## config.mk

```make
export PLATFORM = ihp-sg13g2
export DESIGN_NAME = clmul_seq
export DESIGN_NICKNAME = d
export VERILOG_FILES = /design/src/rtl/clmul_seq.sv
export SDC_FILE = /design/constraint.sdc
export NUM_CORES = 1
export LEC_CHECK = 0
export ABC_AREA = 1
export BUFFER_PORTS_ARGS = -buffer_cell sg13g2_buf_2
export CORE_ASPECT_RATIO = 0.8
export CORE_MARGIN = 25
export CORE_UTILIZATION = 35
export DETAILED_ROUTE_END_ITERATION = 8
export PLACE_DENSITY = 0.57
export SLEW_MARGIN = 20
export SYNTH_ARGS = -nofsm -noshare
export SYNTH_HDL_FRONTEND = slang
export SYNTH_SLANG_ARGS = --single-unit
```

## constraint.sdc

```tcl
create_clock -name clk -period 1.08 [get_ports clk]
set_clock_uncertainty 0.15 [all_clocks]
set_input_delay 0.054 -clock clk [delete_from_list [all_inputs] [get_ports clk]]
set_output_delay 0.054 -clock clk [all_outputs]
set_load 0.1 [all_outputs]
```

## src/rtl/clmul_seq.sv

```systemverilog
`default_nettype none
// ============================================================================
//  Module   : clmul_seq
//  Purpose  : Sequential carry-less (GF(2)) multiplier. Scans one multiplier
//             bit per cycle, MSB first, and emits the unreduced product
//             for the downstream field reducer.
//  Option   : CLMUL_OPERAND_MASK_EN - zero operand bits at positions at or
//             above the latched grade when the operands are captured.
//  Revision : 1.0 - initial release
// ============================================================================
module clmul_seq #(
  parameter int DATA_WIDTH = 4
) (
  input  logic                          clk,
  input  logic                          rst,
  input  logic                          start,
  input  logic [$clog2(DATA_WIDTH):0]   polyn_grade,
  input  logic [DATA_WIDTH-1:0]         a,
  input  logic [DATA_WIDTH-1:0]         b,
  output logic [2*DATA_WIDTH-1:0]       prod,
  output logic                          busy,
  output logic                          op_finish
);

  localparam int GW = $clog2(DATA_WIDTH) + 1;  // grade width
  localparam int IW = $clog2(DATA_WIDTH);      // bit index width
  localparam int AW = 2*DATA_WIDTH - 1;        // accumulator width

  typedef enum logic [1:0] {
    S_IDLE = 2'd0,
    S_RUN  = 2'd1,
    S_DONE = 2'd2
  } state_t;

  state_t                  state_q;
  logic [DATA_WIDTH-1:0]   a_q;
  logic [DATA_WIDTH-1:0]   b_q;
  logic [AW-1:0]           acc_q;
  logic [IW-1:0]           idx_q;
  logic                    err_q;   // invalid-grade request waiting to report
  logic [2*DATA_WIDTH-1:0] prod_q;
  logic                    busy_q;
  logic                    fin_q;

  logic                    w_grade_ok;
  logic [DATA_WIDTH-1:0]   a_d;
  logic [DATA_WIDTH-1:0]   b_d;
  logic [IW-1:0]           idx_d;
  logic [AW-1:0]           acc_d;

  // Request decode: grade range check, operand capture values, start index
  always_comb begin
    w_grade_ok = (polyn_grade >= GW'(2)) && (polyn_grade <= GW'(DATA_WIDTH));
    idx_d      = IW'(polyn_grade - GW'(1));
`ifdef CLMUL_OPERAND_MASK_EN
    a_d = '0;
    b_d = '0;
    for (int i = 0; i < DATA_WIDTH; i++) begin
      if (GW'(i) < polyn_grade) begin
        a_d[i] = a[i];
        b_d[i] = b[i];
      end
    end
`else
    a_d = a;
    b_d = b;
`endif
  end

  // One MSB-first shift-and-XOR step of the carry-less product
  always_comb begin
    acc_d = (acc_q << 1) ^ (b_q[idx_q] ? {{(AW-DATA_WIDTH){1'b0}}, a_q} : '0);
  end

  // Control FSM with registered busy / op_finish and held product
  always_ff @(posedge clk) begin
    if (rst) begin
      state_q <= S_IDLE;
      a_q     <= '0;
      b_q     <= '0;
      acc_q   <= '0;
      idx_q   <= '0;
      err_q   <= 1'b0;
      prod_q  <= '0;
      busy_q  <= 1'b0;
      fin_q   <= 1'b0;
    end else begin
      busy_q <= 1'b0;
      fin_q  <= 1'b0;
      case (state_q)
        S_IDLE, S_DONE: begin
          if (err_q) begin
            // Invalid grade reports one cycle after acceptance, with no RUN
            err_q   <= 1'b0;
            prod_q  <= '0;
            fin_q   <= 1'b1;
            state_q <= S_DONE;
          end else if (start && w_grade_ok) begin
            a_q     <= a_d;
            b_q     <= b_d;
            acc_q   <= '0;
            idx_q   <= idx_d;
            busy_q  <= 1'b1;
            state_q <= S_RUN;
          end else if (start) begin
            err_q   <= 1'b1;
            state_q <= S_IDLE;
          end else begin
            state_q <= S_IDLE;
          end
        end
        S_RUN: begin
          acc_q <= acc_d;
          idx_q <= idx_q - IW'(1);
          if (idx_q == '0) begin
            prod_q  <= {1'b0, acc_d};
            fin_q   <= 1'b1;
            state_q <= S_DONE;
          end else begin
            busy_q  <= 1'b1;
          end
        end
        default: state_q <= S_IDLE;
      endcase
    end
  end

  assign prod      = prod_q;
  assign busy      = busy_q;
  assign op_finish = fin_q;

endmodule
`default_nettype wire

```

## ihp-sg13g2_excerpts/config.mk

```make
# Excerpt of ihp-sg13g2/config.mk
# A value set with ?= is a default, which the design's own settings replace.
export DONT_USE_CELLS += \
sg13g2_lgcp_1 \
sg13g2_sighold \
sg13g2_slgcp_1 \
sg13g2_dfrbp_2
export MIN_ROUTING_LAYER    ?= Metal2
export MAX_ROUTING_LAYER    ?= Metal5
```

## ihp-sg13g2_excerpts/tech.lef

```lef
# Excerpt of ihp-sg13g2/lef/sg13g2_tech.lef
LAYER Metal1
  TYPE ROUTING ;
  DIRECTION HORIZONTAL ;
  PITCH 0.42 ;
  WIDTH 0.16 ;
END Metal1
LAYER Metal2
  TYPE ROUTING ;
  DIRECTION VERTICAL ;
  PITCH 0.48 ;
  WIDTH 0.20 ;
END Metal2
LAYER Metal3
  TYPE ROUTING ;
  DIRECTION HORIZONTAL ;
  PITCH 0.42 ;
  WIDTH 0.20 ;
END Metal3
LAYER Metal4
  TYPE ROUTING ;
  DIRECTION VERTICAL ;
  PITCH 0.48 ;
  WIDTH 0.20 ;
END Metal4
LAYER Metal5
  TYPE ROUTING ;
  DIRECTION HORIZONTAL ;
  PITCH 0.42 ;
  WIDTH 0.20 ;
END Metal5
# Excerpt of ihp-sg13g2/lef/sg13g2_stdcell.lef
SITE CoreSite
  CLASS CORE ;
  SIZE 0.48 BY 3.78 ;
END CoreSite
```

## ihp-sg13g2_excerpts/setRC.tcl

```tcl
# Excerpt of ihp-sg13g2/setRC.tcl
# Resistance in kohm and capacitance in pF, per um of wire. Final timing uses extracted values instead.
set_layer_rc -layer Metal2 -resistance 2.53519E-03 -capacitance 1.69121E-04
set_layer_rc -layer Metal3 -resistance 1.54329E-03 -capacitance 1.82832E-04
set_layer_rc -layer Metal4 -resistance 6.31424E-04 -capacitance 1.66454E-04
set_layer_rc -layer Metal5 -resistance 6.84051E-04 -capacitance 8.57431E-05
set_wire_rc -signal -resistance 2.07259E-03 -capacitance 1.73072E-04
set_wire_rc -clock -resistance 2.48603E-03 -capacitance 1.44812E-04
```

## ihp-sg13g2_excerpts/cells.lib

```liberty
/* An excerpt, not the whole library; the values are those that the flow read. Cells: for some kinds
   of gate, the type with the most total area after synthesis (run 1). Some cells of the worst setup
   path after layout (run 1) are included. Delay tables are given for some arcs of that path, cut to
   the rows and columns near its slews and loads. Everything else is left out. */
/* ihp-sg13g2/lib/sg13g2_stdcell_typ_1p20V_25C.lib */
library (sg13g2_stdcell_typ_1p20V_25C) {
  delay_model : table_lookup;
  capacitive_load_unit (1,pf);
  leakage_power_unit : "1pW";
  time_unit : "1ns";
  voltage_unit : "1V";
  nom_temperature : 25;
  nom_voltage : 1.2;
  operating_conditions (sg13g2_stdcell_typ_1p20V_25C) {
    process : 1;
    temperature : 25;
    voltage : 1.2;
  }
  lu_table_template (TIMING_DELAY_7x7ds1) {
    variable_1 : input_net_transition;
    variable_2 : total_output_net_capacitance;
  }
  cell (sg13g2_a21oi_1) {
    area : 9.072;
    cell_leakage_power : 114.477;
    pin (Y) {
      direction : "output";
      function : "!((A1*A2)+B1)";
      max_capacitance : 0.3;
      timing () {
        related_pin : "A1";
        timing_sense : negative_unate;
        timing_type : combinational;
        cell_rise (TIMING_DELAY_7x7ds1) {
          index_1 ("0.0966, 0.174");
          index_2 ("0.001, 0.0234");
          values ( \
            "0.0726478, 0.211162", \
            "0.0867366, 0.238452" \
          );
        }
      }
    }
    pin (A1) {
      direction : "input";
      capacitance : 0.00301392;
    }
    pin (A2) {
      direction : "input";
      capacitance : 0.00304949;
    }
    pin (B1) {
      direction : "input";
      capacitance : 0.00287829;
    }
  }
  cell (sg13g2_dfrbpq_1) {
    area : 48.9888;
    cell_leakage_power : 510.516;
    pin (Q) {
      direction : "output";
      function : "IQ";
      max_capacitance : 0.3;
    }
    pin (CLK) {
      direction : "input";
      capacitance : 0.00276968;
    }
    pin (D) {
      direction : "input";
      capacitance : 0.00141962;
    }
    pin (RESET_B) {
      direction : "input";
      capacitance : 0.00508666;
    }
    ff (IQ,IQN) {
      clear : "RESET_B'";
      clocked_on : "CLK";
      next_state : "D";
    }
  }
  cell (sg13g2_dfrbpq_2) {
    area : 50.8032;
    pin (Q) {
      direction : "output";
      function : "IQ";
      max_capacitance : 0.6;
      timing () {
        related_pin : "CLK";
        timing_sense : non_unate;
        timing_type : rising_edge;
        cell_rise (TIMING_DELAY_7x7ds1) {
          index_1 ("0.0186, 0.0966, 0.174");
          index_2 ("0.001, 0.0468");
          values ( \
            "0.167479, 0.239245", \
            "0.205028, 0.276785", \
            "0.230715, 0.302456" \
          );
        }
      }
    }
    pin (CLK) {
      direction : "input";
      capacitance : 0.00277906;
    }
    pin (D) {
      direction : "input";
      capacitance : 0.00142328;
    }
    pin (RESET_B) {
      direction : "input";
      capacitance : 0.00513072;
    }
    ff (IQ,IQN) {
      clear : "RESET_B'";
      clocked_on : "CLK";
      next_state : "D";
    }
  }
  cell (sg13g2_inv_1) {
    area : 5.4432;
    cell_leakage_power : 63.0032;
    pin (Y) {
      direction : "output";
      function : "!(A)";
      max_capacitance : 0.3;
    }
    pin (A) {
      direction : "input";
      capacitance : 0.00286745;
    }
  }
  cell (sg13g2_inv_2) {
    area : 7.2576;
    pin (Y) {
      direction : "output";
      function : "!(A)";
      max_capacitance : 0.6;
      timing () {
        related_pin : "A";
        timing_sense : negative_unate;
        timing_type : combinational;
        cell_fall (TIMING_DELAY_7x7ds1) {
          index_1 ("0.0186, 0.0966");
          index_2 ("0.001, 0.0468");
          values ( \
            "0.0173028, 0.0716669", \
            "0.0342181, 0.117249" \
          );
        }
      }
    }
    pin (A) {
      direction : "input";
      capacitance : 0.00567488;
    }
  }
  cell (sg13g2_nand2_1) {
    area : 7.2576;
    cell_leakage_power : 81.2456;
    pin (Y) {
      direction : "output";
      function : "!(A*B)";
      max_capacitance : 0.3;
    }
    pin (A) {
      direction : "input";
      capacitance : 0.00288593;
    }
    pin (B) {
      direction : "input";
      capacitance : 0.00297812;
    }
  }
  cell (sg13g2_nand2_2) {
    area : 10.8864;
    pin (Y) {
      direction : "output";
      function : "!(A*B)";
      max_capacitance : 0.6;
      timing () {
        related_pin : "B";
        timing_sense : negative_unate;
        timing_type : combinational;
        cell_rise (TIMING_DELAY_7x7ds1) {
          index_1 ("0.0186, 0.0966");
          index_2 ("0.001, 0.0468");
          values ( \
            "0.0246127, 0.0903247", \
            "0.0487727, 0.133504" \
          );
        }
      }
    }
    pin (A) {
      direction : "input";
      capacitance : 0.00559162;
    }
    pin (B) {
      direction : "input";
      capacitance : 0.00571313;
    }
  }
  cell (sg13g2_o21ai_1) {
    area : 9.072;
    cell_leakage_power : 126.64;
    pin (Y) {
      direction : "output";
      function : "!((A1+A2)*B1)";
      max_capacitance : 0.3;
    }
    pin (A1) {
      direction : "input";
      capacitance : 0.00337155;
    }
    pin (A2) {
      direction : "input";
      capacitance : 0.0033406;
    }
    pin (B1) {
      direction : "input";
      capacitance : 0.00320963;
    }
  }
}
```

* Cells and area after synthesis (run 1), for the excerpt's cell types *
instances and area
  cell              number  area (um2)
  dfrbpq_1          28      1371.7
  a21oi_1           19      172.4
  o21ai_1           18      163.3
  nand2_1           16      116.1
  nand2_2           9       98.0
  inv_1             17      92.5
  inv_2             1       7.3
  other types (16)  41      433.6
  all cells         149     2454.8

* Slew, load and delay along the final worst setup path (run 1) *
Extracted parasitics: loads include the wires, and delays are computed at the effective capacitance, not at the whole load.

launch
  kind = reg-to-reg
  launch clock arrival = 0.1931 ns

arc by arc
  cell      timing arc  edges         wire delay to the input (ns)  slew at the input (ns)  load capacitance (pF)  cell delay (ns)
  dfrbpq_2  CLK -> Q    rise -> rise  0.0000                        0.0487                  0.0274                 0.2232
  inv_2     A -> Y      rise -> fall  0.0001                        0.0669                  0.0116                 0.0444
  nand2_2   B -> Y      fall -> rise  0.0002                        0.0310                  0.0050                 0.0345
  nand3_1   A -> Y      rise -> fall  0.0001                        0.0256                  0.0063                 0.0786
  nand2_2   B -> Y      fall -> rise  0.0001                        0.0744                  0.0312                 0.0939
  nand2_1   A -> Y      rise -> fall  0.0004                        0.0824                  0.0047                 0.0666
  nand2_1   A -> Y      fall -> rise  0.0000                        0.0485                  0.0040                 0.0404
  nand3_1   B -> Y      rise -> fall  0.0000                        0.0315                  0.0116                 0.1220
  a21oi_1   A1 -> Y     fall -> rise  0.0001                        0.1170                  0.0038                 0.0938

end of the path
  data arrival time = 0.9916 ns
  data required time = 1.0025 ns
  slack = 0.0108 ns

==> flow_summary_export.csv, run 1 <==
group,metric,value,unit
yosys,syn-cell-area,2455,um2
timing,drv_fanout,0,
cells_and_area,fin_nets,242,
floorplan,core,6688,um2
place,io_buffers,22,
yosys,synth.area.top_cells,"dfrbpq_1 56%, a21oi_1 7.0%, o21ai_1 6.7%",
place,place.gp.congestion,0.4695,
route,drt_first_pass_iters,4,
clock_network,cts_buffers,5,
yosys,ys_seq_elements,28,
route,vias,1086,
run_status,violations,"hold timing",
setup_path,cp_slowest_cell,"dfrbpq_2",
floorplan,taps,0,
yosys,synth-seq-area-share,55.88,%
route,drcViolationCount,0,
yosys,synth_top_area_cell,"dfrbpq_1",
place,dp.cells,201,
cells_and_area,drive_gt1_share,28.32,%
floorplan,die_w,143.6,um
floorplan,design.die.area,17940,um2
setup_path,timing_worst_setup_path_type,"reg2reg",
clock_network,ctsHtreeMaxLevel,2,
setup_path,cp_num_buf_inv,1,
timing,fmaxAchievable,0.9353,GHz
grt,antenna_found_initial,0,
cells_and_area,final_area,3217,um2
clock_network,cts.sinks,28,
cells_and_area,final_cells,226,
power,power.density,671.3,nW/um2
cells_and_area,area_delta_synth_final,31.04,%
grt,busiest_layer,"Metal2",
clock_network,cts_tree,"built",
place,placedInstanceArea,2874,um2
place,place_hpwl,3307,um
hold_path,holdCritPathClass,"in2reg",
clock_network,max-clock-path-buffers,2,
timing,worst_pin_slew,0.2189,ns
grt,grt_first_pass_wirelength,6832,um
run_status,outcome,"complete, but fails checks",
grt,grtUsagemetal2,8.798,%
setup_path,crit_family,"simple AND/OR/NAND/NOR gates",
setup_path,cp-start-kind,"flop",
setup_path,required,1.00,ns
timing,relSlewSlack,91.27,%
yosys,ys_warn_count,1,
grt,grt_usage,3.403,%
grt,use_metal3,5.179,%
clock_network,cts_root_buf,"buf_4",
timing,whs,-0.01367,ns
cells_and_area,multi_input_area,892.7,um2
setup_path,critPathMaxFanout,7,
timing,rsz0062_at_grt,"true",
place,pre_cts_ws,-0.02053,ns
clock_network,path_clk_slew,0.05,ns
grt,grt_use_metal4,0,%
timing,drv_slew,0,
timing,period_share,99.00,%
yosys,synth_cells,149,
floorplan,start_util,36.71,%
clock_network,clk_latency,0.19,ns
timing,setup_violations,0,
yosys,yosysTopAreaCellShare,55.88,%
setup_path,r2r_slack,0.01,ns
yosys,ys.flop_type,"dfrbpq_1",
timing,layout_setup_ws,0.01085,ns
route,wirelength,4419,um
cells_and_area,register_area,1377,um2
cells_and_area,n_antenna_cell,0,
route,drt-vias-per-instance,4.805,
timing,timing.final.hold_violations,1,
timing,fin_crit,1.069,ns
grt,grt_overflow,0,
clock_network,ctsHoldBuffers,10,
yosys,yosysUniqueCellTypes,23,
route,drtIter0Drc,42,
cells_and_area,final_common_cell,"tiehi",
setup_path,crit_chain,"inv_2 > nand2_2 > nand3_1 > nand2_2 > nand2_1 > nand2_1 > nand3_1 > a21oi_1",
power,p_leak,227.3,nW
route,ant_nets,0,
setup_path,critPathMaxStageDelay,0.22,ns
setup_path,end_kind,"flop",
run,drv_cap,0,
floorplan,rows,19,
yosys,avgSynthCellArea,16.48,um2
setup_path,critPathArrivalTime,0.99,ns
route,wire_per_inst,19.55,um
floorplan,dieHeight,124.9,um
grt,grt_max_degree,9,
cells_and_area,layout_common_cells,"28 x tiehi, 25 x dfrbpq_1, 24 x buf_2",
power,vdd_drop_max,6.035,mV
cells_and_area,nFillCells,423,
floorplan,io_pins,24,
grt,grt_pass1_vias,1135,
## synth_stat cells, types with 2 or more instances
cell type	count
nand3_1	9
buf_1	2
dfrbpq_1	28
a21oi_2	6
nor2_2	2
buf_4	3
nor2_1	7
inv_1	17
a21oi_1	19
nand2_1	16
nand2_2	9
o21ai_1	18
inv_4	3
## final cells by class
class,instances,share of cell area [%]
clock buffer,5,2.256
inverter,21,4.230
multi-input combinational,93,27.75
sequential,28,42.81
tie,29,6.543
timing repair buffer,50,16.41
## kinds of logic (layout without fill, tap and decap cells)
group,count (synthesis),after routing,share of synthesized area (%)
DFF,28,28,55.88
other,2,29,0.5913
AOI/OAI and AO/OA,44,44,17.66
xor gates and xnor gates,1,1,0.5913
and+or+nand+nor,48,48,17.52
buffers and inverters,26,76,7.761
## per-stage QoR
step	power (mW)	setup TNS, ns	utilization (%)	hold slack (ns)
5_1_grt	2.240	-0.4222	48.10	-0.004787
3_5_place_dp	1.749	-0.03928	42.97	0.1144
6_report	2.160	0	48.10	-0.01367
4_1_cts	2.167	0	47.18	-0.03045
2_1_floorplan	1.677	0	-	-0.04610
3_3_place_gp	1.742	0	42.97	0.1090
## per-layer routing
metal   routed length (um)  up-vias
Metal1                   -      629
Metal2                2551      451
Metal4                  37        0
Metal5                   0        -
Metal3                1830        6
## timing repair
| action | 4_1_cts | 5_1_grt |
|---|---|---|
| hold endpoints to repair | 16 | 1 |
| pin swaps | 3 | 7 |
| setup endpoints to repair | 5 | 23 |
| resized for setup | 6 | 5 |
| setup buffers | 4 | 6 |
## flip-flops by register name (all words and copies together), names as in the netlist
| name | flops |
|---|---|
| busy | 1 |
| acc_q | 6 |
| state_q | 2 |
| idx_q | 2 |
| b_q | 4 |
| err_q | 1 |
| prod | 7 |
| a_q | 4 |
| op_finish | 1 |
## worst reg2reg max path, stage by stage (launching register included)
cell and delay (ns):
dfrbpq_2 0.22, inv_2 0.04, nand2_2 0.03, nand3_1 0.08, nand2_2 0.09, nand2_1 0.07
nand2_1 0.04, nand3_1 0.12, a21oi_1 0.09
## where the power goes
group | switching [mW] | total (mW) | internal, mW
Sequential | 0.0208 | 1.49 | 1.46
Combinational | 0.187 | 0.290 | 0.104
Clock | 0.212 | 0.384 | 0.172
## path summary, 6_finish.rpt
kind	from	cells after the start	to
worst max-delay path	idx_q[0]$_SDFFE_PP0P_	8	prod[2]$_SDFFE_PP0P_
worst min-delay path	start	5	err_q$_SDFFE_PP0P_
worst max register to register	idx_q[0]$_SDFFE_PP0P_	8	prod[2]$_SDFFE_PP0P_
worst min register to register	b_q[3]$_SDFFE_PP0P_	2	b_q[3]$_SDFFE_PP0P_
Power figures use the tool's default switching activity.
==> run 2, diff against run 1 <==
--- a/config.mk
+++ b/config.mk
@@ -9,9 +9,10 @@
 export BUFFER_PORTS_ARGS = -buffer_cell sg13g2_buf_2
 export CORE_ASPECT_RATIO = 0.8
 export CORE_MARGIN = 25
-export CORE_UTILIZATION = 35
+export CORE_UTILIZATION = 45
 export DETAILED_ROUTE_END_ITERATION = 8
-export PLACE_DENSITY = 0.57
+export MAX_ROUTING_LAYER = Metal4
+export PLACE_DENSITY = 0.69
 export SLEW_MARGIN = 20
 export SYNTH_ARGS = -nofsm -noshare
 export SYNTH_HDL_FRONTEND = slang
==> flow_summary_export.csv, run 2 (synthesis gave the netlist of run 1 again) <==
group,metric,value,unit
cells_and_area,final_area,3246,um2
cells_and_area,largest_reg_flops,7,
cells_and_area,area_delta_synth_final,32.22,%
route,routed.top_layer,"Metal4",
floorplan,design.die.area,15390,um2
timing,timing.final.hold_violations,0,
cells_and_area,final_cells,228,
route,wl_metal2,2524,um
cells_and_area,n_antenna_cell,0,
grt,antenna_found_initial,0,
hold_path,hold_start,"polyn_grade[1]",
cells_and_area,fin_nets,244,
floorplan,io_pins,24,
clock_network,max-clock-path-buffers,2,
setup_path,critPathArrivalTime,1.04,ns
timing,fin_crit,1.124,ns
place,placedInstanceArea,2874,um2
power,seqPwrFrac,68.9,%
place,io_buffers,22,
run,drv_cap,0,
setup_path,critPathMaxFanout,7,
place,dp.cells,201,
power,intPower,1.743,mW
setup_path,crit-reg2reg-capture,"prod[1]$_SDFFE_PP0P_",
place,place.gp.congestion,0.6168,
power,p_leak,139.1,nW
route,drt_first_pass_iters,4,
run_status,outcome,"complete, but fails checks",
route,wl_metal3,1881,um
power,vdd_drop_max,7.004,mV
grt,grt_first_pass_wirelength,7380,um
route,metal4WireLength,38,um
floorplan,start_util,46.54,%
clock_network,clk_latency,0.19,ns
timing,setup_violations,6,
timing,rsz0062_at_grt,"true",
route,vias,1149,
floorplan,taps,0,
setup_path,timing_worst_setup_path_type,"reg2reg",
floorplan,core,5274,um2
grt,grt_pass1_vias,1257,
floorplan,rows,17,
clock_network,cts_buffers,5,
timing,tns,-0.1593,ns
route,ant_nets,0,
grt,grt_overflow,0,
timing,drv_slew,0,
power,swShare,19.28,%
clock_network,ctsHtreeMaxLevel,2,
setup_path,timing.rr.start,"idx_q[0]$_SDFFE_PP0P_",
floorplan,dieHeight,116.1,um
timing,layout_setup_ws,-0.04387,ns
timing,drv_fanout,0,
clock_network,path_clk_slew,0.05,ns
power,power.density,665.4,nW/um2
setup_path,required,1.00,ns
setup_path,end_kind,"flop",
setup_path,r2r_slack,-0.04,ns
power,switchingPower,0.4163,mW
route,drcViolationCount,0,
place,pre_cts_ws,-0.02575,ns
floorplan,die_w,132.6,um
power,clkPwrFrac,17.3,%
cells_and_area,final_common_cell,"tiehi",
timing,fmaxAchievable,0.8898,GHz
route,wire_per_inst,19.49,um
clock_network,cts_root_buf,"buf_4",
power,combPwrFrac,13.8,%
setup_path,rr_worst_depth,7,
clock_network,cts_tree,"built",
route,drtIter0Drc,73,
hold_path,holdCritPathClass,"in2reg",
grt,grt_max_degree,9,
cells_and_area,fin_util,61.54,%
timing,relSlewSlack,91.25,%
hold_path,holdPathStages,6,
setup_path,cp-start-kind,"flop",
hold_path,worstHoldEndpoint,"idx_q[1]$_SDFFE_PP0P_",
timing,period_share,104.1,%
place,place_hpwl,3398,um
grt,grt_usage,5.742,%
cells_and_area,drive_gt1_share,30.70,%
timing,worst_pin_slew,0.2195,ns
run_status,violations,"setup timing",
cells_and_area,layout_common_cells,"28 x tiehi, 26 x buf_2, 25 x dfrbpq_1",
route,drt-vias-per-instance,5.039,
clock_network,cts.sinks,28,
route,wirelength,4444,um
## run 2: cell count changes in the layout (fill, tap and decap cells not counted), sizes merged
cell and change:
buf +2
## run 2: layout make-up
type	instances	area, um2
tie	29	210.5
clock buffer	5	72.58
timing repair buffer	52	538.9
sequential	28	1377
inverter	21	136.1
fill	304	2029
multi-input combinational	93	910.8
## run 2: routing by layer
layer,global-route usage (%),vias to the layer above
Metal1,-,633
Metal2,10.53,502
Metal3,6.390,14
Metal4,0.1177,0
Metal5,-,-
## run 2: how the worst max path moves through the flow
stage	from	endpoint	slack [ns]	cells past startpoint
floorplan	state_q[0]$_SDFFE_PP0P_	prod[4]$_SDFFE_PP0P_	0.09	7
global placement	idx_q[0]$_SDFFE_PP0P_	prod[2]$_SDFFE_PP0P_	0.01	8
detailed placement	idx_q[0]$_SDFFE_PP0P_	prod[2]$_SDFFE_PP0P_	-0.03	8
CTS	idx_q[1]$_SDFFE_PP0P_	prod[1]$_SDFFE_PP0P_	-0.02	7
global route	idx_q[0]$_SDFFE_PP0P_	prod[1]$_SDFFE_PP0P_	-0.12	7
finish	idx_q[0]$_SDFFE_PP0P_	prod[1]$_SDFFE_PP0P_	-0.04	7
## run 2: repair_timing
action / CTS / global route
endpoints found under the hold margin: 15 / 0
setup buffers: 8 / 6
hold buffers: 10 / 0
pin swaps: 2 / 13
endpoints found under the setup margin: 7 / 22
gates resized for setup: 6 / 10
## run 2: power groups by stage
stage	combinational (mW)	clock, mW	sequential [mW]
floorplan	0.121	0	1.56
detailed placement	0.246	0	1.50
CTS	0.282	0.388	1.49
global route	0.324	0.427	1.49
global placement	0.238	0	1.50
finish	0.298	0.374	1.49
## run 2: metrics by stage
step	power (mW)	hold slack, ns
after global placement	1.740	0.1070
final	2.160	0.05637
after global routing	2.241	0.07611
after floorplan	1.677	-0.04610
after CTS	2.156	0.004065
after detailed placement	1.750	0.1130
## run 2: critical path, stage by stage (launching register included)
cell and delay, ns:
dfrbpq_2 0.23, buf_2 0.09, nand2_2 0.05, nand2_2 0.04
nand2_2 0.12, nand3_1 0.07, nand3_1 0.15, a21oi_1 0.10
==> run 3, diff against run 2 <==
--- a/config.mk
+++ b/config.mk
@@ -6,7 +6,7 @@
 export NUM_CORES = 1
 export LEC_CHECK = 0
 export ABC_AREA = 1
-export BUFFER_PORTS_ARGS = -buffer_cell sg13g2_buf_2
+export BUFFER_PORTS_ARGS = -buffer_cell sg13g2_buf_4
 export CORE_ASPECT_RATIO = 0.8
 export CORE_MARGIN = 25
 export CORE_UTILIZATION = 45
==> flow_summary_export.csv, run 3 (synthesis gave the netlist of run 1 again) <==
group,metric,value,unit
floorplan,taps,0,
place,place_hpwl,3296,um
cells_and_area,nFillCells,290,
setup_path,cp-start-kind,"flop",
timing,worst_pin_slew,0.1905,ns
clock_network,ctsHtreeMaxLevel,2,
power,vdd_drop_max,7.078,mV
clock_network,cts_root_buf,"buf_4",
route,drt_first_pass_iters,4,
timing,fin_crit,1.059,ns
grt,grt_overflow,0,
setup_path,required,1.00,ns
setup_path,critPathMaxFanout,7,
power,total_power,2.166,mW
run,drv_cap,0,
setup_path,r2r_slack,0.02,ns
timing,period_share,98.02,%
place,dp.cells,204,
power,power.density,657.7,nW/um2
grt,antenna_found_initial,0,
run_status,outcome,"complete, but fails checks",
setup_path,timing.rr.start,"idx_q[0]$_SDFFE_PP0P_",
setup_path,critPathArrivalTime,0.98,ns
route,wirelength,4219,um
grt,grt_pass1_vias,1157,
hold_path,holdPathStages,5,
floorplan,io_pins,24,
cells_and_area,final_cells,222,
clock_network,path_clk_slew,0.05,ns
route,metal4WireLength,48,um
clock_network,cts_tree,"built",
timing,drv_slew,0,
clock_network,cts_buffers,5,
setup_path,timing_worst_setup_path_type,"reg2reg",
floorplan,start_util,46.54,%
timing,fmaxAchievable,0.9446,GHz
route,drt-vias-per-instance,5.000,
timing,relSlewSlack,92.40,%
route,routed.top_layer,"Metal4",
setup_path,end_kind,"flop",
cells_and_area,fin_nets,238,
route,wl_metal3,1870,um
cells_and_area,area_delta_synth_final,34.15,%
clock_network,max-clock-path-buffers,2,
power,p_leak,140.2,nW
floorplan,die_w,132.6,um
timing,setup_violations,0,
clock_network,cts.sinks,28,
cells_and_area,largest_reg_flops,7,
timing,tns,0,ns
grt,grt_max_degree,9,
cells_and_area,drive_gt1_share,28.83,%
clock_network,clk_latency,0.20,ns
hold_path,hold_start,"start",
route,vias,1110,
grt,grt_usage,5.563,%
floorplan,design.die.area,15390,um2
floorplan,dieHeight,116.1,um
route,drtIter0Drc,61,
hold_path,holdCritPathClass,"in2reg",
route,drcViolationCount,0,
grt,grt_first_pass_wirelength,7077,um
route,ant_nets,0,
place,io_buffers,22,
cells_and_area,n_antenna_cell,0,
setup_path,crit-reg2reg-capture,"prod[2]$_SDFFE_PP0P_",
timing,whs,-0.01520,ns
cells_and_area,layout_common_cells,"28 x tiehi, 28 x buf_4, 25 x dfrbpq_1",
timing,rsz0062_at_grt,"true",
place,place.gp.congestion,0.6183,
hold_path,worstHoldEndpoint,"err_q$_SDFFE_PP0P_",
setup_path,rr_worst_depth,8,
timing,drv_fanout,0,
floorplan,rows,17,
route,wl_metal2,2301,um
timing,timing.final.hold_violations,1,
route,wire_per_inst,19.00,um
run_status,violations,"hold timing",
floorplan,core,5274,um2
run 3: what timing repair did:
| action | 4_1_cts | 5_1_grt |
|---|---|---|
| pin swaps | 0 | 4 |
| hold buffers | 9 | 0 |
| resized for setup | 2 | 10 |
| setup endpoints to repair | 3 | 19 |
| setup buffers | 0 | 4 |
| endpoints found under the hold margin | 15 | 0 |
run 3: critical path, cell delays in order, from the launching register on:
cell and delay (ns):
dfrbpq_2 0.22, nor2_1 0.04, nor2b_1 0.05, nand2_1 0.06, nand2_2 0.08, nand2_2 0.06, nand2_2 0.03, nand3_1 0.12
a21oi_1 0.11
run 3: layout make-up:
| type | count | area (um2) | share of cell area, % |
|---|---|---|---|
| flip-flops and latches | 28 | 1377 | 41.82 |
| multi-input cells | 93 | 892.7 | 27.11 |
| repair buffers | 46 | 602.4 | 18.29 |
| tie cells | 29 | 210.5 | 6.391 |
| inverters | 21 | 137.9 | 4.187 |
| clock buffers | 5 | 72.58 | 2.204 |
run 3: worst max path at each step:
stage                           endpoint  slack [ns]  cells after the start                     from
finish              prod[2]$_SDFFE_PP0P_        0.02                      8    idx_q[0]$_SDFFE_PP0P_
CTS                 prod[4]$_SDFFE_PP0P_       0.003                      7  state_q[0]$_SDFFE_PP0P_
detailed placement  prod[1]$_SDFFE_PP0P_       0.006                      8    idx_q[0]$_SDFFE_PP0P_
global placement    prod[2]$_SDFFE_PP0P_        0.02                      8    idx_q[0]$_SDFFE_PP0P_
floorplan           prod[4]$_SDFFE_PP0P_        0.09                      7  state_q[0]$_SDFFE_PP0P_
global route        prod[1]$_SDFFE_PP0P_       -0.07                      8    idx_q[0]$_SDFFE_PP0P_
run 3: metal layers:
layer	track usage (%)	vias to the layer above
Metal1	-	622
Metal2	10.12	479
Metal3	6.344	9
Metal4	0	0
Metal5	-	-
run 3: power breakdown:
| part | total (mW) | internal [mW] | switching, mW |
|---|---|---|---|
| clock network | 0.381 | 0.171 | 0.210 |
| logic | 0.297 | 0.114 | 0.183 |
| registers | 1.49 | 1.47 | 0.0223 |
| total | 2.17 | 1.75 | 0.415 |
run 3: metrics by stage:
stage | hold slack, ns | utilization (%) | setup WS (ns) | area (um2)
detailed placement | 0.07599 | 57.10 | 0.005837 | 3012
CTS | -0.01617 | 61.33 | 0.002747 | 3235
global route | 0.0006419 | 62.44 | -0.07039 | 3293
finish | -0.01520 | 62.44 | 0.02136 | 3293
global placement | 0.07524 | 57.10 | 0.02250 | 3012
floorplan | -0.04610 | - | 0.08870 | 2651
